**config.mk**
```make
export PLATFORM = asap7
export DESIGN_NAME = serial_subtractor_controller
export DESIGN_NICKNAME = d
export VERILOG_FILES = /design/src/rtl/serial_subtractor_controller_pkg.sv /design/src/rtl/serial_subtractor_controller_fs_cell.sv /design/src/rtl/serial_subtractor_controller.sv
export SDC_FILE = /design/constraint.sdc
export NUM_CORES = 1
export LEC_CHECK = 0
export ABC_CLOCK_PERIOD_IN_PS = 340
export BUFFER_PORTS_ARGS = -buffer_cell BUFx4_ASAP7_75t_R
export CAP_MARGIN = 10
export CORE_MARGIN = 0.5
export CORE_UTILIZATION = 30
export CORNER = TC
export DETAILED_ROUTE_END_ITERATION = 10
export PLACE_DENSITY = 0.5
export SLEW_MARGIN = 25
export SYNTH_ARGS = -nofsm -noshare
export SYNTH_HDL_FRONTEND = slang
export SYNTH_SLANG_ARGS = --single-unit
```
**constraint.sdc**
```tcl
# times in ps, capacitances in fF
create_clock -name clk -period 340 [get_ports clk]
set_clock_uncertainty 10 [all_clocks]
set_input_delay 68 -clock clk [delete_from_list [all_inputs] [get_ports clk]]
set_output_delay 68 -clock clk [all_outputs]
set_load 2 [all_outputs]
```
**src/rtl/serial_subtractor_controller_pkg.sv**
```systemverilog
// rtl/serial_subtractor_controller_pkg.sv - shared FSM state type and default width for the serial subtractor
package serial_subtractor_controller_pkg;

    typedef enum logic [1:0] {
        IDLE = 2'd0,
        RUN  = 2'd1,
        DONE = 2'd2
    } state_t;

    localparam int DEFAULT_WIDTH = 8;

endpackage

```
**src/rtl/serial_subtractor_controller_fs_cell.sv**
```systemverilog
// rtl/serial_subtractor_controller_fs_cell.sv - combinational 1-bit full-subtractor cell (module fs_cell)
module fs_cell (
    input  logic x,
    input  logic y,
    input  logic br,
    output logic d,
    output logic bo
);

    // Difference is the parity of all three inputs; borrow when x is smaller than y+br.
    always_comb begin
        d  = x ^ y ^ br;
        bo = (~x & y) | (~x & br) | (y & br);
    end

endmodule

```
**src/rtl/serial_subtractor_controller.sv**
```systemverilog
// rtl/serial_subtractor_controller.sv - bit-serial a-b-bin subtractor controller; optional ovf output under SERIAL_SUB_OVF_EN
module serial_subtractor_controller
    import serial_subtractor_controller_pkg::*;
#(
    parameter int WIDTH = DEFAULT_WIDTH
) (
    input  logic             clk,
    input  logic             rst_n,
    input  logic             start,
    input  logic [WIDTH-1:0] a,
    input  logic [WIDTH-1:0] b,
    input  logic             bin,
    output logic             busy,
    output logic             done,
    output logic [WIDTH-1:0] d,
    output logic             bo
`ifdef SERIAL_SUB_OVF_EN
    ,
    output logic             ovf
`endif
);

    localparam int CW = $clog2(WIDTH + 1);
    localparam logic [CW-1:0] LAST_CNT = CW'(WIDTH - 1);

    state_t           state;
    state_t           state_next;
    logic [WIDTH-1:0] a_sh;
    logic [WIDTH-1:0] b_sh;
    logic [WIDTH-1:0] res;
    logic             br;
    logic [CW-1:0]    cnt;
    logic             cell_d;
    logic             cell_bo;
    logic             accept;
    logic             last;
    logic [WIDTH:0]   res_ext;

    // The only arithmetic in the design: one bit per RUN cycle, LSB first.
    fs_cell u_cell (
        .x  (a_sh[0]),
        .y  (b_sh[0]),
        .br (br),
        .d  (cell_d),
        .bo (cell_bo)
    );

    // Handshake decode; the borrow register doubles as the final borrow-out.
    always_comb begin
        accept  = start && ((state == IDLE) || (state == DONE));
        last    = (state == RUN) && (cnt == LAST_CNT);
        res_ext = {cell_d, res};
        busy    = (state == RUN);
        done    = (state == DONE);
        d       = res;
        bo      = br;
    end

    // State register.
    always_ff @(posedge clk or negedge rst_n) begin
        if (!rst_n) begin
            state <= IDLE;
        end else begin
            state <= state_next;
        end
    end

    // Next-state: accept from IDLE or DONE, leave RUN after WIDTH bits.
    always_comb begin
        state_next = state;
        case (state)
            IDLE:    if (start) state_next = RUN;
            RUN:     if (last)  state_next = DONE;
            DONE:    state_next = start ? RUN : IDLE;
            default: state_next = IDLE;
        endcase
    end

    // Datapath: load operands on accept, shift one bit per RUN cycle, hold otherwise.
    always_ff @(posedge clk or negedge rst_n) begin
        if (!rst_n) begin
            a_sh <= '0;
            b_sh <= '0;
            res  <= '0;
            br   <= 1'b0;
            cnt  <= '0;
        end else if (accept) begin
            a_sh <= a;
            b_sh <= b;
            br   <= bin;
            cnt  <= '0;
        end else if (state == RUN) begin
            a_sh <= a_sh >> 1;
            b_sh <= b_sh >> 1;
            res  <= res_ext[WIDTH:1];
            br   <= cell_bo;
            cnt  <= cnt + CW'(1);
        end
    end

`ifdef SERIAL_SUB_OVF_EN
    logic ovf_r;

    // Signed overflow: borrow into the MSB differs from borrow out of it; captured on the last bit.
    always_ff @(posedge clk or negedge rst_n) begin
        if (!rst_n) begin
            ovf_r <= 1'b0;
        end else if (last) begin
            ovf_r <= br ^ cell_bo;
        end
    end

    assign ovf = ovf_r;
`endif

endmodule

```
# Yosys cells after proc, flatten, opt, wreduce, memory -nomap -nowiden
# Index checks and enable logic that the tools add are counted.
totals:
  word_cells: 40
  register_bits: 31
  input_bits: 20
  out_inout_bits: 11
classes:
  n_eq_ne: 5
  n_mux: 12
  add_sub_neg: 1
  bitwise_logic: 9
  n_reduce_logical: 7
ops:
  columns: ["cell", "n"]
  rows:
  - ["$mux W8", 4]
  - ["$mux W4", 2]
  - ["$pmux W2 S3", 1]
  - ["$add A4 B1 Y4 const B", 1]
  - ["$eq A4 B3 Y1 const B", 1]
  - ["$mux W2", 2]
  - ["$reduce_and A2 Y1", 2]
  - ["$and A1 B1 Y1", 3]
  - ["$mux W1", 3]
  - ["$eq A2 B1 Y1 const B", 1]
  - ["$eq A2 B2 Y1 const B", 1]
  - ["$logic_and A1 B1 Y1", 2]
  - ["$logic_not A2 Y1", 1]
  - ["$ne A2 B1 Y1 const B", 1]
  - ["$ne A2 B2 Y1 const B", 1]
  - ["$not A1 Y1", 2]
  - ["$or A1 B1 Y1", 2]
  - ["$reduce_bool A2 Y1", 1]
  - ["$xor A1 B1 Y1", 2]
  - ["$logic_or A1 B1 Y1", 1]

# Depth between registers and ports, before layout
# Gate-level depths: netlist of run 1.
depth:
  depth_word: 6
  ltp_mapped: 6
  ltp_nobuf: 4

# Cells and area by module
# Synthesis of run 1 repeated with hierarchy kept, for this count alone.
hier_totals:
  hier_cells: 171
  area_unflattened_um2: 25.544
modules_own_cells:
  columns: ["mod", "cells_each", "instances", "seq_area_each_um2", "area_each_um2"]
  rows:
  - ["serial_subtractor_controller", 168, 1, 11.751, 25.194]
  - ["fs_cell", 3, 1, 0.000, 0.350]

# Worst setup path before layout of run 1
# OpenSTA, ideal clock, no wires.
synth_timing:
  path_kind: "register to output"
  startpoint: "register state[1]"
  endpoint: "output done"
  path_stages_with_launch: 5
  path_slack_ps: 88.3
  path_buffers: 2
  arrival_ps: 173.7
  required_time_ps: 262.0
  cell_sequence: "DFFASRHQNx1 -> INVx2 -> BUFx3 -> BUFx3 -> AND2x2"
synth_between:
  elab_chain_len: 1
synth_rtl:
  columns: ["element", "line_no", "rtl"]
  rows:
  - ["start, declared", "serial_subtractor_controller.sv:26", "state_t state;"]
  - ["start signal, assigned", "serial_subtractor_controller.sv:64", "state <= state_next;"]
  - ["$eq A2 B2 Y1", "serial_subtractor_controller.sv:54", "done = (state == DONE);"]
  - ["end, declared", "serial_subtractor_controller.sv:14", "output logic done,"]
# Every way passes these cells.

# Worst setup path after layout of run 1
layout_timing:
  startpoint: "register state[0]"
  endpoint: "output busy"
layout_between:
  elab_chain_len: 1
layout_rtl:
  columns: ["element", "line_no", "rtl"]
  rows:
  - ["$eq A2 B1 Y1", "serial_subtractor_controller.sv:53", "busy = (state == RUN);"]
  - ["end, declared", "serial_subtractor_controller.sv:13", "output logic busy,"]
# Every way passes these cells.

==> results of run 1 <==
[cell families (layout without fill, tap and decap cells)]
family / after synthesis / count (layout)
AO/OA/AOI/OAI: 43 / 43
flip-flops: 31 / 31
buffers and inverters: 43 / 72
adder cells (fa/ha/maj): 1 / 1
AND/OR/NAND/NOR: 42 / 42
other: 1 / 31
[where the power goes]
part	leakage [nW]	switching [mW]	internal, mW
Combinational	13.2	0.167	0.175
Clock	0.486	0.0355	0.0191
Sequential	5.49	0.0283	0.186
Total	19.2	0.231	0.381
[cells in the mapped netlist, drive strengths merged (2+ instances only)]
master     instances
AND2               2
AND3              17
AO21              10
AO221              4
AO31              11
AOI221             2
BUF               12
DFFASRHQN         31
INV               31
NAND2              3
NOR2               3
OA21               9
OAI21              2
OR3               16
[routing by layer]
layer	vias up	part of all wire	wire, um
M4	27	0.049	23
M2	955	0.42	197
M5	0	0.030	14
M1	629	-	-
M3	73	0.50	232
M7	-	0	0
M6	0	0	0
[placed cells by master (no fill, tap or decap), drive strengths merged, types with 3 or more instances in the layout]
master     Yosys  routed
AO21          10      10
INV           31      32
TIEHI          1      31
NOR2           3       3
BUF           12      40
AND3          17      17
AO31          11      11
NAND2          3       3
OR3           16      16
AO221          4       4
DFFASRHQN     31      31
OA21           9       9
[sequential cells by signal, indices dropped and copies added (netlist names)]
signal  cells
cnt         4
bo          1
b_sh        8
a_sh        8
state       2
d           8
[worst min-delay path by stage]
| stage | startpoint | end | cells after the start |
|---|---|---|---|
| floorplan | rst_n | a_sh[0]$_DFFE_PN0P_ | 0 |
| global placement | a_sh[1]$_DFFE_PN0P_ | a_sh[1]$_DFFE_PN0P_ | 1 |
| detailed placement | a_sh[1]$_DFFE_PN0P_ | a_sh[1]$_DFFE_PN0P_ | 1 |
| CTS | rst_n | d[2]$_DFFE_PN0P_ | 1 |
| global route | rst_n | d[2]$_DFFE_PN0P_ | 1 |
| finish | rst_n | d[2]$_DFFE_PN0P_ | 1 |
[area by class of cell]
class / count / area [um2] / share of cell area
Clock inverter: 1 / 0.0729 / 0.00237
Sequential cell: 31 / 11.8 / 0.382
Timing Repair Buffer: 34 / 3.47 / 0.113
Inverter: 31 / 1.44 / 0.0469
Tie cell: 31 / 1.36 / 0.0441
Multi-Input combinational cell: 86 / 10.3 / 0.335
Tap cell: 66 / 1.92 / 0.0625
Clock buffer: 6 / 0.437 / 0.0142
[stage by stage]
stage               area [um2]  hold WS, ps  cells  setup slack [ps]  total power, mW
global route              30.8         14.3    286              4.77            0.635
CTS                       30.8         16.1    286              17.1            0.614
floorplan                 26.0         36.8    191              88.3            0.507
finish                    30.8         15.1    286              16.6            0.612
detailed placement        30.3         53.2    279              76.8            0.561
global placement          30.3         52.3    279              78.2            0.560
==> results.cfg, run 1 <==
[placed_design]
globalplace.congestion = 0.520
port_buffers = 30
dpl.hpwl_um = 335

[sta]
setup_violations = 0
fin_crit_sh = 0.951
hold_viol = 0
rsz0062_at_grt = false
max_freq_mhz = 3090
drv_slew = 0
period_minus_slack_ps = 323
tightestPinTransition_ps = 80.2
maxSlewHeadroom = 0.749
tns_ps = 0

[yosys]
ys_ff_latch = 31
synth_comb_area_leader = compound AO/OA/AOI/OAI gates
synth-main-ff-cell = DFFASRHQNx1
synth_compound_area_frac = 0.256
yosys.area_share.simple = 0.155
synthXorXnorAreaFrac = 0
synth_cell_types = 28
postSynthAreaPerCell_um2 = 0.153
seq_area_frac_synth = 0.477
yosysTopAreaCell = DFFASRHQNx1
async_flop_share = 1.00
synthCells = 161
synth_warnings = 1
synth_fa_ha_area_frac = 0.00828
synthTopCellsByArea = DFFASRHQNx1 48%, AO31x2 10%, AND3x1 6.0%
synth_top_cell_area_share = 0.477
syn-cell-area_um2 = 24.6

[worst_setup_path]
slowest_delay_ps = 76
reg2reg_from = state[0]$_DFFE_PN0P_
worst-r2r-setup-slack_ps = 69
start_kind = flop
critPathTopFamily = buffers and inverters
reg2reg_depth = 5
cp.arrival_ps = 245
crit_buf_inv = 3
worst_ep_required_time_ps = 262
worstSetupPathDepth = 4
end_kind = output pin
cp-startpoint = state[0]$_DFFE_PN0P_
path_cells = INVx4 > NAND2x2 > INVx3 > BUFx4
r2r_end = bo$_DFFE_PN0P_
slowest_stage = DFFASRHQNx1
crit_path_end = busy
crit_fanout = 15
critPathKind = reg2out

[power]
power.leakage_nw = 19.2
p_per_area_nw_per_um2 = 19900
ir_drop_mv = 3.24

[drt]
wire_per_inst_um = 1.63
vias = 1684
drt_first_pass_iters = 2
wl_um = 466
postRouteAntennaNets = 0
drt-vias-per-instance = 5.89
first_iter_violations = 55
drc_errors = 0

[grt]
grt_pass1_wl_um = 724
gr-usage-m3 = 0.118
grt_pass1_vias = 1551
grt_use_total = 0.0590
grt_busiest_layer = M2
grtUsagem2 = 0.135
grt_remaining_overflow = 0
grt_max_degree = 37
grt.m4_usage = 0.0159

[clock_network]
h-tree-depth = 2
post_cts_resized = 0
clk_pin_slew_ps = 30
post-cts-setup-buffer-count = 0
holdBufCountCts = 0
clock_path_buffers = 2
cts_tree = built
clkSinkCount = 31
clkLatencyLatePin_ps = 51
root_buffer = BUFx2
cts_buffers = 5

[die]
row_count = 33
die_y_um = 10.1
die_w_um = 10.1
core_area_um2 = 80.4
io_pins = 31
start_util = 0.307
fp.dieArea_um2 = 101

[cells_and_area]
final_nets = 241
area_delta_synth_final_pct = 24.9
drive_gt1_frac = 0.323
num_antenna_cells = 0
fill_cells = 432
utilization = 0.383

[run]
maxCapViolCount = 0

[hold_path]
min_path_type = in2async

[outcome]
outcome = completed
(Power assumes the default switching activity.)
==> run 2: changes to the inputs <==
--- a/config.mk
+++ b/config.mk
@@ -5,14 +5,15 @@
 export SDC_FILE = /design/constraint.sdc
 export NUM_CORES = 1
 export LEC_CHECK = 0
-export ABC_CLOCK_PERIOD_IN_PS = 340
+export ABC_CLOCK_PERIOD_IN_PS = 260
 export BUFFER_PORTS_ARGS = -buffer_cell BUFx4_ASAP7_75t_R
 export CAP_MARGIN = 10
 export CORE_MARGIN = 0.5
 export CORE_UTILIZATION = 30
 export CORNER = TC
 export DETAILED_ROUTE_END_ITERATION = 10
-export PLACE_DENSITY = 0.5
+export PLACE_DENSITY = 0.51
+export RECOVER_POWER = 50
 export SLEW_MARGIN = 25
 export SYNTH_ARGS = -nofsm -noshare
 export SYNTH_HDL_FRONTEND = slang
==> constraint.sdc (replaced) <==
# times in ps, capacitances in fF
create_clock -name clk -period 260 [get_ports clk]
set_clock_uncertainty 10 [all_clocks]
set_input_delay 52 -clock clk [delete_from_list [all_inputs] [get_ports clk]]
set_output_delay 52 -clock clk [all_outputs]
set_load 2 [all_outputs]
==> results.cfg, run 2 (synthesis gave the netlist of run 1 again) <==
[sta]
drv_slew = 0
rsz0062_at_grt = true
setup_violations = 1
tightestPinTransition_ps = 140
period_minus_slack_ps = 263
maxSlewHeadroom = 0.563
fin_crit_sh = 1.01
fin_ws_ps = -3.26
hold_viol = 0
tns_ps = -3.26
max_freq_mhz = 3800

[placed_design]
dpl.hpwl_um = 331
globalplace.congestion = 0.507
port_buffers = 30
post_dp_cell_area_um2 = 30.6

[worst_setup_path]
worst_ep_required_time_ps = 198
reg2reg_depth = 6
critPathKind = reg2out
reg2reg_from = state[0]$_DFFE_PN0P_
worst-r2r-setup-slack_ps = 7
start_kind = flop
cp.arrival_ps = 201
crit_fanout = 4
end_kind = output pin
r2r_end = bo$_DFFE_PN0P_

[hold_path]
min_to = a_sh[1]$_DFFE_PN0P_
hold_depth = 3
hold_path.startpoint = a[1]
min_path_type = in2reg

[cells_and_area]
stdcell_area_um2 = 32.2
final_nets = 254
multiInputGateArea_um2 = 10.4
num_antenna_cells = 0
drive_gt1_frac = 0.363
fill_cells = 436
layout_common_cells = 31 x DFFASRHQNx1, 31 x TIEHIx1, 28 x INVx1
seq_area_um2 = 11.8
area_delta_synth_final_pct = 30.8

[drt]
drt_first_pass_iters = 4
postRouteAntennaNets = 0
first_iter_violations = 43
wire_per_inst_um = 1.65
drc_errors = 0
drt-vias-per-instance = 5.80
vias = 1740
wl_um = 496

[clock_network]
clkSinkCount = 31
clk_pin_slew_ps = 29
clock_path_buffers = 2
clkLatencyLatePin_ps = 50
h-tree-depth = 2
cts_tree = built
cts_buffers = 5
root_buffer = BUFx2

[grt]
grt_pass1_vias = 1693
grt_max_degree = 32
grt_use_total = 0.0647
grt_remaining_overflow = 0
grt_pass1_wl_um = 795

[die]
fp.dieArea_um2 = 101
core_area_um2 = 80.4
die_y_um = 10.1
die_w_um = 10.1
start_util = 0.307
row_count = 33
io_pins = 31

[power]
ir_drop_mv = 4.58
p_per_area_nw_per_um2 = 26600
power.leakage_nw = 21.3

[outcome]
outcome = complete, but fails checks
violations = setup timing

[run]
maxCapViolCount = 0
run 2: final cells by class:
cell class              count  share of cell area
clock buffers               8              0.0222
tie cells                  31              0.0421
inverters                  31              0.0448
flip-flops and latches     31               0.365
repair buffers             47               0.144
multi-input cells          86               0.322
well taps                  66              0.0597
run 2: power breakdown:
part	total, mW	internal, mW	switching, mW	leakage (nW)
registers	0.280	0.243	0.0370	5.49
logic	0.487	0.260	0.227	15.0
clock network	0.0901	0.0431	0.0471	0.784
total	0.857	0.547	0.311	21.3
run 2: worst max path at each step:
stage	startpoint	end	slack (ps)	depth (start not counted)
2_1_floorplan	state[1]$_DFFE_PN0P_	done	24	4
3_3_place_gp	state[0]$_DFFE_PN0P_	a_sh[2]$_DFFE_PN0P_	16	5
3_5_place_dp	state[0]$_DFFE_PN0P_	a_sh[0]$_DFFE_PN0P_	10	5
4_1_cts	state[0]$_DFFE_PN0P_	done	-6	3
5_1_grt	state[0]$_DFFE_PN0P_	done	-11	3
6_report	state[0]$_DFFE_PN0P_	done	-3	3
run 2: critical path, cell delays in order, from the launching register on:
cell,delay [ps]
DFFASRHQNx1,85
BUFx6f,30
AND2x4,19
BUFx6f,16
run 2: timing repair:
action / CTS / global route
pin swaps: 1 / 1
hold buffers: 1 / 0
hold endpoints to repair: 5 / 0
resized for setup: 4 / 2
cloned: 1 / 0
endpoints found under the setup margin: 2 / 3
setup buffers: 6 / 1
run 2: metal layers:
metal / part of all wire / vias to the layer above / wire length (um) / global-route usage
M7: 0 / - / 0 / 0
M6: 0 / 0 / 0 / 0
M5: 0.028 / 0 / 14 / 0.0198
M4: 0.058 / 24 / 29 / 0.0220
M3: 0.46 / 84 / 229 / 0.118
M2: 0.45 / 976 / 222 / 0.158
M1: - / 656 / - / -
run 2: through the flow:
step / power [mW] / util / cells / worst slack, ps / hold slack (ps)
after floorplan: 0.663 / - / 191 / 24.3 / 20.8
after global placement: 0.742 / 0.381 / 283 / 15.8 / 51.4
after detailed placement: 0.743 / 0.381 / 283 / 9.52 / 52.1
after CTS: 0.857 / 0.400 / 299 / -5.54 / 14.9
after global routing: 0.890 / 0.401 / 300 / -10.7 / 14.8
final: 0.857 / 0.401 / 300 / -3.26 / 18.0
==> run 3: changes to the inputs <==
--- a/config.mk
+++ b/config.mk
@@ -17,4 +17,6 @@
 export SLEW_MARGIN = 25
 export SYNTH_ARGS = -nofsm -noshare
 export SYNTH_HDL_FRONTEND = slang
+export SYNTH_HIERARCHICAL = 1
+export SYNTH_MINIMUM_KEEP_SIZE = 0
 export SYNTH_SLANG_ARGS = --single-unit
==> results.cfg, run 3 <==
[yosys]
synthTopCellsByArea = DFFASRHQNx1 46%, AO31x2 12%, OR3x1 6.5%
seq_area_frac_synth = 0.460
async_flop_share = 1.00
yosysTopAreaCell = DFFASRHQNx1
synthXorXnorAreaFrac = 0.00628
synth_common_cells = 31 x DFFASRHQNx1, 30 x INVx1, 19 x OR3x1
synth_fa_ha_area_frac = 0.00799
synth_cell_types = 25
syn-cell-area_um2 = 25.5
synth_compound_area_frac = 0.263
synth_comb_area_leader = compound AO/OA/AOI/OAI gates
yosysMostFrequentCell = DFFASRHQNx1
synth-main-ff-cell = DFFASRHQNx1
synth_warnings = 33
yosys.area_share.simple = 0.155
synthCells = 171
synth_top_cell_area_share = 0.460
ys_ff_latch = 31
postSynthAreaPerCell_um2 = 0.149

[drt]
wl_m4_um = 37
drc_errors = 0
first_iter_violations = 22
drt-vias-per-instance = 5.91
wl_um = 505
wl_m3_um = 251
drt_first_pass_iters = 4
wl_m2_um = 206
wire_per_inst_um = 1.62
postRouteAntennaNets = 0
vias = 1843

[worst_setup_path]
slowest_stage = DFFASRHQNx1
cp.arrival_ps = 201
slowest_delay_ps = 80
path_cells = BUFx10 > AND2x4 > BUFx6f
worst_ep_required_time_ps = 198
crit_fanout = 3
end_kind = output pin
start_kind = flop
critPathKind = reg2out

[clock_network]
root_buffer = BUFx2
cts_tree = built
clock_path_buffers = 2
clkLatencyLatePin_ps = 51
clkSinkCount = 31
clk_pin_slew_ps = 32
cts_buffers = 5
h-tree-depth = 2

[sta]
setup_violations = 1
period_minus_slack_ps = 263
fin_hold_ws_ps = 20.2
rsz0062_at_grt = true
hold_viol = 0
fin_crit_sh = 1.01
fin_ws_ps = -2.57
maxSlewHeadroom = 0.577
max_freq_mhz = 3810
tightestPinTransition_ps = 136
drv_slew = 0

[grt]
grt_use_total = 0.0633
grt_pass1_vias = 1684
grt_pass1_wl_um = 795
grt_max_degree = 32
grt_remaining_overflow = 0

[die]
fp.dieArea_um2 = 105
die_y_um = 10.2
core_area_um2 = 84.3
row_count = 34
io_pins = 31
die_w_um = 10.2
start_util = 0.303

[cells_and_area]
layout_common_cells = 31 x DFFASRHQNx1, 31 x TIEHIx1, 29 x INVx1
final_nets = 264
num_antenna_cells = 0
multiInputGateArea_um2 = 11.1
fill_cells = 452
stdcell_area_um2 = 33.6
utilization = 0.398
drive_gt1_frac = 0.381
area_delta_synth_final_pct = 31.4
seq_area_um2 = 11.8
final_cell_count_no_fill = 312

[placed_design]
port_buffers = 30
place_ws_ps = 17.0
place_inst = 295
dpl.hpwl_um = 342
globalplace.congestion = 0.502
post_dp_cell_area_um2 = 31.7

[power]
power.leakage_nw = 22.9
ir_drop_mv = 5.56
p_per_area_nw_per_um2 = 27300

[hold_path]
min_path_type = in2reg

[outcome]
violations = setup timing
outcome = complete, but fails checks

[run]
maxCapViolCount = 0
==> run 3: changes by cell type after synthesis, sizes merged, moves of 2 or more <==
cell,delta
AO31,+2
AO21,+3
OA211,+2
AOI221,-2
OR3,+3
OAI21,-2
INV,+3
==> run 3: final timing paths <==
path | startpoint | endpoint | slack [ps] | cells after the start
min in group asynchronous | rst_n | d[6]$_DFFE_PN0P_ | 24 | 2
worst max register to register | state[0]$_DFFE_PN0P_ | b_sh[0]$_DFFE_PN0P_ | 4 | 5
max in group asynchronous | rst_n | cnt[3]$_DFFE_PN0P_ | 184 | 2
worst min-delay path | a[4] | a_sh[4]$_DFFE_PN0P_ | 20 | 3
worst max-delay path | state[0]$_DFFE_PN0P_ | done | -3 | 3
worst min register to register | d[0]$_DFFE_PN0P_ | d[0]$_DFFE_PN0P_ | 62 | 2
==> run 3: cell families after synthesis <==
| logic type | after synthesis |
|---|---|
| buffers and inverters | 47 |
| AOI/OAI and AO/OA | 46 |
| and+or+nand+nor | 44 |
| DFF | 31 |
| xor gates and xnor gates | 1 |
| adders and majority gates | 1 |
| other | 1 |
==> run 3: repair_timing <==
action,CTS,global route
gates cloned,1,0
endpoints found under the hold margin,18,0
resized for setup,9,0
pin swaps,1,2
hold buffers,1,0
setup buffers,4,3
setup endpoints to repair,2,10
==> run 3: metal layers <==
metal,track usage,part of all wire,up-vias
M6,0,0,0
M1,-,-,686
M3,0.125,0.50,79
M2,0.147,0.41,1060
M4,0.0221,0.073,18
M5,0.0146,0.018,0
M7,0,0,-
==> run 3: where the power goes <==
part           internal, mW  total [mW]  leakage [nW]  switching, mW
combinational         0.293       0.539          16.5          0.246
clock                0.0500       0.101         0.964         0.0514
sequential            0.244       0.275          5.50         0.0312
==> run 3: layout make-up <==
class,count,area share
sequential,31,0.350
tap,68,0.0591
clock buffer,7,0.0222
timing repair buffer,48,0.148
clock inverter,1,0.00217
tie,31,0.0404
inverter,34,0.0478
multi-input combinational,92,0.331
==> run 3: stage by stage <==
stage          setup TNS, ps  total power, mW
6_report               -2.57            0.915
5_1_grt                -12.0            0.950
4_1_cts                -3.21            0.916
3_5_place_dp               0            0.788
3_3_place_gp               0            0.785
2_1_floorplan              0            0.698
==> run 3: worst max-delay path: cells and delay by family (launching register included) <==
| kind | cells | cell delay (ps) |
|---|---|---|
| buffers and inverters | 2 | 50 |
| and+or+nand+nor | 1 | 19 |
| DFF | 1 | 80 |
